## src/rtl/hawk_pkg.sv

```systemverilog
// Shared Hawk drive definitions: geometry limits, seek FSM encoding and address check.
// Used by hawk_drive_model and the DSK-side command generator.
package hawk_pkg;

  localparam int unsigned HAWK_MAX_CYL = 407;
  localparam int unsigned HAWK_SECTORS = 16;
  localparam int unsigned HAWK_CYL_W   = 9;

  typedef enum logic [1:0] {
    IDLE   = 2'd0,
    MOVE   = 2'd1,
    SETTLE = 2'd2,
    ERROR  = 2'd3
  } hawk_seek_state_t;

  function automatic logic hawk_cyl_legal(input logic [HAWK_CYL_W-1:0] cyl);
    return (cyl <= 9'(HAWK_MAX_CYL));
  endfunction

endpackage

```

## src/rtl/hawk_rotation.sv

```systemverilog
// Free-running platter rotation: sector counter, sector/index pulses and sector address.
// The sector address is loaded on the same edge the pulse rises so it is stable across it.
module hawk_rotation
  import hawk_pkg::*;
#(
  parameter int unsigned CLK_PER_SECTOR   = 62500,
  parameter int unsigned SECTOR_PULSE_LEN = 40
) (
  input  logic       clk,
  input  logic       rst,
  output logic       hawk_sector,
  output logic       hawk_index,
  output logic [4:0] hawk_sa
);

  localparam int unsigned CW = (CLK_PER_SECTOR > 1) ? $clog2(CLK_PER_SECTOR) : 1;
  localparam logic [CW-1:0] CNT_LAST  = CW'(CLK_PER_SECTOR - 1);
  localparam logic [CW-1:0] PULSE_END = CW'(SECTOR_PULSE_LEN);
  localparam logic [CW-1:0] CNT_ONE   = CW'(1);

  logic [CW-1:0] r_cnt;
  logic [3:0]    r_secnum;
  logic          r_sector;
  logic          r_index;
  logic [4:0]    r_sa;

  // Rotation counter, sector number and pulse registers
  always_ff @(posedge clk or posedge rst) begin
    if (rst) begin
      r_cnt    <= '0;
      r_secnum <= 4'd0;
      r_sector <= 1'b0;
      r_index  <= 1'b0;
      r_sa     <= 5'd0;
    end else begin
      if (r_cnt == CNT_LAST) begin
        r_cnt    <= '0;
        r_secnum <= r_secnum + 4'd1;
      end else begin
        r_cnt <= r_cnt + CNT_ONE;
      end
      if (r_cnt == '0) begin
        r_sector <= 1'b1;
        r_index  <= (r_secnum == 4'd0);
        r_sa     <= {1'b0, r_secnum};
      end else if (r_cnt == PULSE_END) begin
        r_sector <= 1'b0;
        r_index  <= 1'b0;
      end else begin
        r_sector <= r_sector;
        r_index  <= r_index;
      end
    end
  end

  assign hawk_sector = r_sector;
  assign hawk_index  = r_index;
  assign hawk_sa     = r_sa;

endmodule

```

## config.mk

```make
export PLATFORM = ihp-sg13g2
export DESIGN_NAME = hawk_rotation
export DESIGN_NICKNAME = d
export VERILOG_FILES = /design/src/rtl/hawk_pkg.sv /design/src/rtl/hawk_rotation.sv
export SDC_FILE = /design/constraint.sdc
export NUM_CORES = 1
export LEC_CHECK = 0
export ABC_AREA = 0
export BUFFER_PORTS_ARGS = -buffer_cell sg13g2_buf_2
export CAP_MARGIN = 20
export CORE_MARGIN = 20
export CORE_UTILIZATION = 55
export CTS_CLUSTER_DIAMETER = 50
export DETAILED_ROUTE_END_ITERATION = 16
export PLACE_DENSITY = 0.81
export SKIP_LAST_GASP = 1
export SLEW_MARGIN = 0
export SYNTH_ARGS = -nofsm -noshare
export SYNTH_HDL_FRONTEND = slang
export SYNTH_SLANG_ARGS = --single-unit
```

## constraint.sdc

```tcl
create_clock -name clk -period 3.1 [get_ports clk]
set_input_delay 0.31 -clock clk [delete_from_list [all_inputs] [get_ports clk]]
set_output_delay 0.31 -clock clk [all_outputs]
set_load 0.02 [all_outputs]
```

Word-level counts from Yosys, hierarchy flattened --
Cells that the tools add are included.
Storage, ports and cells: bits in registers 26, input port bits 2, output and inout port bits 7, word-level logic and storage cells 16
Operators by class: add/subtract/negate cells 2, eq/ne operators 2, muxes and demuxes 4, reduce and logical (&&, ||, !) cells 3
Operators with widths (number):
- adder 16 x 1 -> 16 bit, second input constant | 1
- equality test 16 bit, second input constant | 1
- equality test 16 x 6 -> 1 bit, second input constant | 1
- logical NOT 16 bit | 1
- 2-to-1 mux 16 bit | 1
- adder 4 x 1 -> 4 bit, second input constant | 1
- logical NOT 4 bit | 1
- 2-to-1 mux 1 bit | 3
- nonzero test 2 bit | 1

Logic depth before layout (Yosys ltp) --
word-level depth 3, gate-level depth with buffers 6, mapped depth without buffers 4

Worst setup path after synthesis --
No wires, ideal clock.
kind register to register, from reg r_cnt[3], to reg r_cnt[14], setup time 118 ps, arrival 975 ps, data required time 2982 ps, setup slack 2007 ps, cell stages (with the launch flop) 5, buffers on the path 0, cells stage by stage dfrbpq_1 > nand4_1 > nor4_2 > nand3_1 > mux2_1
Between the ends: longest elaborated chain between the ends 2
Ends and longest elaborated chain:
- start, declared | RTL line hawk_rotation.sv:21 | logic [CW-1:0] r_cnt;
- start signal, assigned | RTL line hawk_rotation.sv:40 | r_cnt <= r_cnt + CNT_ONE;
- adder 16 x 1 -> 16 bit or equality test 16 bit (tied branches) | RTL line hawk_rotation.sv:40, hawk_rotation.sv:36
- 2-to-1 mux 16 bit (*) | RTL line hawk_rotation.sv:36 | if (r_cnt == CNT_LAST) begin
Mark *: on every way between the ends. The rest lies on a longest branch, timed or not. A chain may end at the register's enable or synchronous reset.

Worst setup path after layout --
from reg r_cnt[0], to reg r_sa[3] (netlist: hawk_sa[3])
Between the ends: longest elaborated chain between the ends 1
Ends and longest elaborated chain:
- logical NOT 16 bit | RTL line hawk_rotation.sv:42 | if (r_cnt == '0) begin
- end signal, assigned | RTL line hawk_rotation.sv:45 | r_sa <= {1'b0, r_secnum};
- end, declared | RTL line hawk_rotation.sv:25 | logic [4:0] r_sa;
Every way passes these cells.

==> run summary <==
die span in y: 103 µm
worst endpoint required time: 3.19 ns
vias per inst: 6.30
Yosys reg bits: 26
RSZ-0062 raised after global routing: false
r2r startpoint: r_cnt[0]$_DFF_PP0_
hold_buf cts: 0
DRT Pass-1 Iters: 3
GR Util All Layers: 4.37%
Post-Syn Nets: 111
maximum clock insertion buffer count: 2
DRT iter0 DRCs: 98
combinational group share of total power: 1.1%
HP Class: reg2reg
reg2reg end: hawk_sa[3]$_DFFE_PP0P_
Clock Latency Late Sink: 0.21 ns
register area share after synthesis: 58.1%
Psw: 70.9 µW
DR vias: 788
Worst R2R Setup Slack: 1.80 ns
reg2reg path depth: 4
status: finished, final reports clean
initial antenna violation count: 0
ratio of cells with drive above 1 in the final layout: 11.2%
placed insts: 118
Critical Path Fanout Max: 8
pwr dens: 237 nW/µm²
Seq pwr share: 80.7%
WHS Path Cells: 1
die boundary width: 103 µm
largest net degree at the start of global routing: 9
ANT nets after route: 0
Die Area: 10600 µm²
Synth Cell Area: 2190 µm²
Finish-stage setup viols: 0
final net count: 127
filler cell count: 156
Synth-to-Final Area Change: 5.71%
routed wire length: 2990 µm
Power Internal: 479 µW
hold path start: r_secnum[3]$_DFFE_PP0P_
Post-Layout Cell Count: 125
global-route wire length before repair: 5040 µm
max-fanout violation count: 0
switching part of the total: 12.9%
CTS clk-pin slew, worst paths: 0.07 ns
Final period util: 41.9%
slew margin rel.: 86.8%
Mapped Cells: 109
Std-Cell Rows: 15
Ports: 9
H-tree levels: 2
VDD IR max: 1260 µV
clock group share of total power: 18.2%
YS warnings: 1
Setup Total Neg Slack: 0 ns
CTS root buffer: buf_2
Worst Skew: 0.00733 ns
routability cong.: 0.470
Pins Over Slew Limit: 0
Buffers on Ports: 7
number of distinct library cells after synthesis: 25
crit path time final: 1.30 ns
CTS tree: done
Mapped Avg Cell Area: 20.1 µm²
wire per inst: 24.0 µm
LEAKAGE: 0.0922 µW
Hold Fails Final Rpt: 0
vias in the first global route: 843
Slew @ Worst Pin: 0.331 ns
CP Launch Type: flop
Ant. Diodes: 0
Tap Cells: 0
Arrival @ worst endpoint: 1.39 ns
Setup Fix Bufs, Post-CTS: 0
Initial Utilization: 61.5%
total gr overflow: 0
Core Region: 3570 µm²
Sink Count: 26
worst hold endpoint: r_secnum[3]$_DFFE_PP0P_
fmax: 770 MHz
max cap viols: 0
post_cts resized: 0
Setup crit end kind: flop
HPWL Detailed: 2200 µm
CTS buffer count: 5
# DRC: 0
CP Class: reg2reg
placed cells by master (no fill, tap or decap), drive strengths merged, types with 5 or more instances in the layout:
cell type / count
dfrbpq: 26
buf: 17
xnor2: 11
inv: 9
nor2: 9
mux2: 7
nand4: 6
nand3: 6
nand2: 6
nor4: 6
xor2: 5
worst max-delay path: stages, from the launching register on:
cell and delay (ns):
dfrbpq_1 0.26, nor4_1 0.21, nand4_1 0.30, nor2b_2 0.21, mux2_1 0.20
state kept, by name, summed over array words and instances, names as in the netlist:
| register | count |
|---|---|
| hawk_index | 1 |
| hawk_sa | 4 |
| hawk_sector | 1 |
| r_secnum | 4 |
| r_cnt | 16 |
power groups by stage:
stage | sequential, µW | clock, µW | combinational (µW)
6_report | 444 | 100 | 5.91
5_1_grt | 442 | 117 | 6.73
4_1_cts | 443 | 105 | 5.99
3_5_place_dp | 453 | 0 | 5.95
3_3_place_gp | 453 | 0 | 5.71
2_1_floorplan | 453 | 0 | 3.86
cells by family (layout without fill, tap and decap cells):
logic type             Yosys count  count (layout)  synth area share [%]
AO/OA/AOI/OAI                    3               3                  1.24
XOR/XNOR                        16              16                  10.6
buffers and inverters           10              26                  3.15
flip-flops                      26              26                  58.1
multiplexers                     7               7                  5.79
other                            1               1                 0.331
AND/OR/NAND/NOR                 46              46                  20.8
layer usage:
metal / vias up / track usage [%] / wire [µm]
Metal1: 426 / - / -
Metal2: 354 / 11.5 / 1600
Metal3: 8 / 6.58 / 1360
Metal4: 0 / 0 / 40
Metal5: - / 0 / 0
worst max-delay path by stage:
stage                        from                      to
6_report       r_cnt[0]$_DFF_PP0_  hawk_sa[3]$_DFFE_PP0P_
5_1_grt        r_cnt[0]$_DFF_PP0_  hawk_sa[1]$_DFFE_PP0P_
4_1_cts        r_cnt[0]$_DFF_PP0_  hawk_sa[3]$_DFFE_PP0P_
3_5_place_dp   r_cnt[0]$_DFF_PP0_  hawk_sa[3]$_DFFE_PP0P_
3_3_place_gp   r_cnt[3]$_DFF_PP0_     r_cnt[14]$_DFF_PP0_
2_1_floorplan  r_cnt[3]$_DFF_PP0_     r_cnt[14]$_DFF_PP0_
synth_stat cells, drive strengths merged:
| cell type | n | area share (%) |
|---|---|---|
| dfrbpq | 26 | 58 |
| xnor2 | 11 | 7.3 |
| nor2 | 9 | 3.0 |
| inv | 7 | 1.7 |
| mux2 | 7 | 5.8 |
| nand2 | 6 | 2.0 |
| nand3 | 6 | 2.5 |
| nand4 | 6 | 3.0 |
| nor4 | 6 | 3.5 |
| xor2 | 5 | 3.3 |
| and4 | 4 | 2.6 |
| buf | 3 | 1.4 |
| nor3 | 3 | 1.2 |
| nor2b | 2 | 0.99 |
| o21ai | 2 | 0.83 |
| a21oi | 1 | 0.41 |
| and2 | 1 | 0.41 |
| nand2b | 1 | 0.41 |
| nand3b | 1 | 0.58 |
| or3 | 1 | 0.58 |
| tielo | 1 | 0.33 |
layout make-up:
type | instances | area [µm²] | area share, %
flip-flops and latches | 26 | 1270 | 55.0
repair buffers | 12 | 99.8 | 4.31
clock inverters | 2 | 10.9 | 0.470
multi-input cells | 72 | 842 | 36.3
inverters | 7 | 38.1 | 1.64
tie cells | 1 | 7.26 | 0.313
clock buffers | 5 | 45.4 | 1.96
through the flow:
stage | instance area [µm²] | hold WS, ns | utilization (%) | setup slack (ns) | total power, µW
2_1_floorplan | 2190 | 0.270 | - | 2.01 | 457
3_3_place_gp | 2260 | 0.290 | 63.4 | 1.85 | 459
3_5_place_dp | 2260 | 0.285 | 63.4 | 1.85 | 459
4_1_cts | 2320 | 0.303 | 65.0 | 1.82 | 554
5_1_grt | 2320 | 0.312 | 65.0 | 1.72 | 566
6_report | 2320 | 0.302 | 65.0 | 1.80 | 550
No activity file was read; power rests on OpenSTA's default activity.
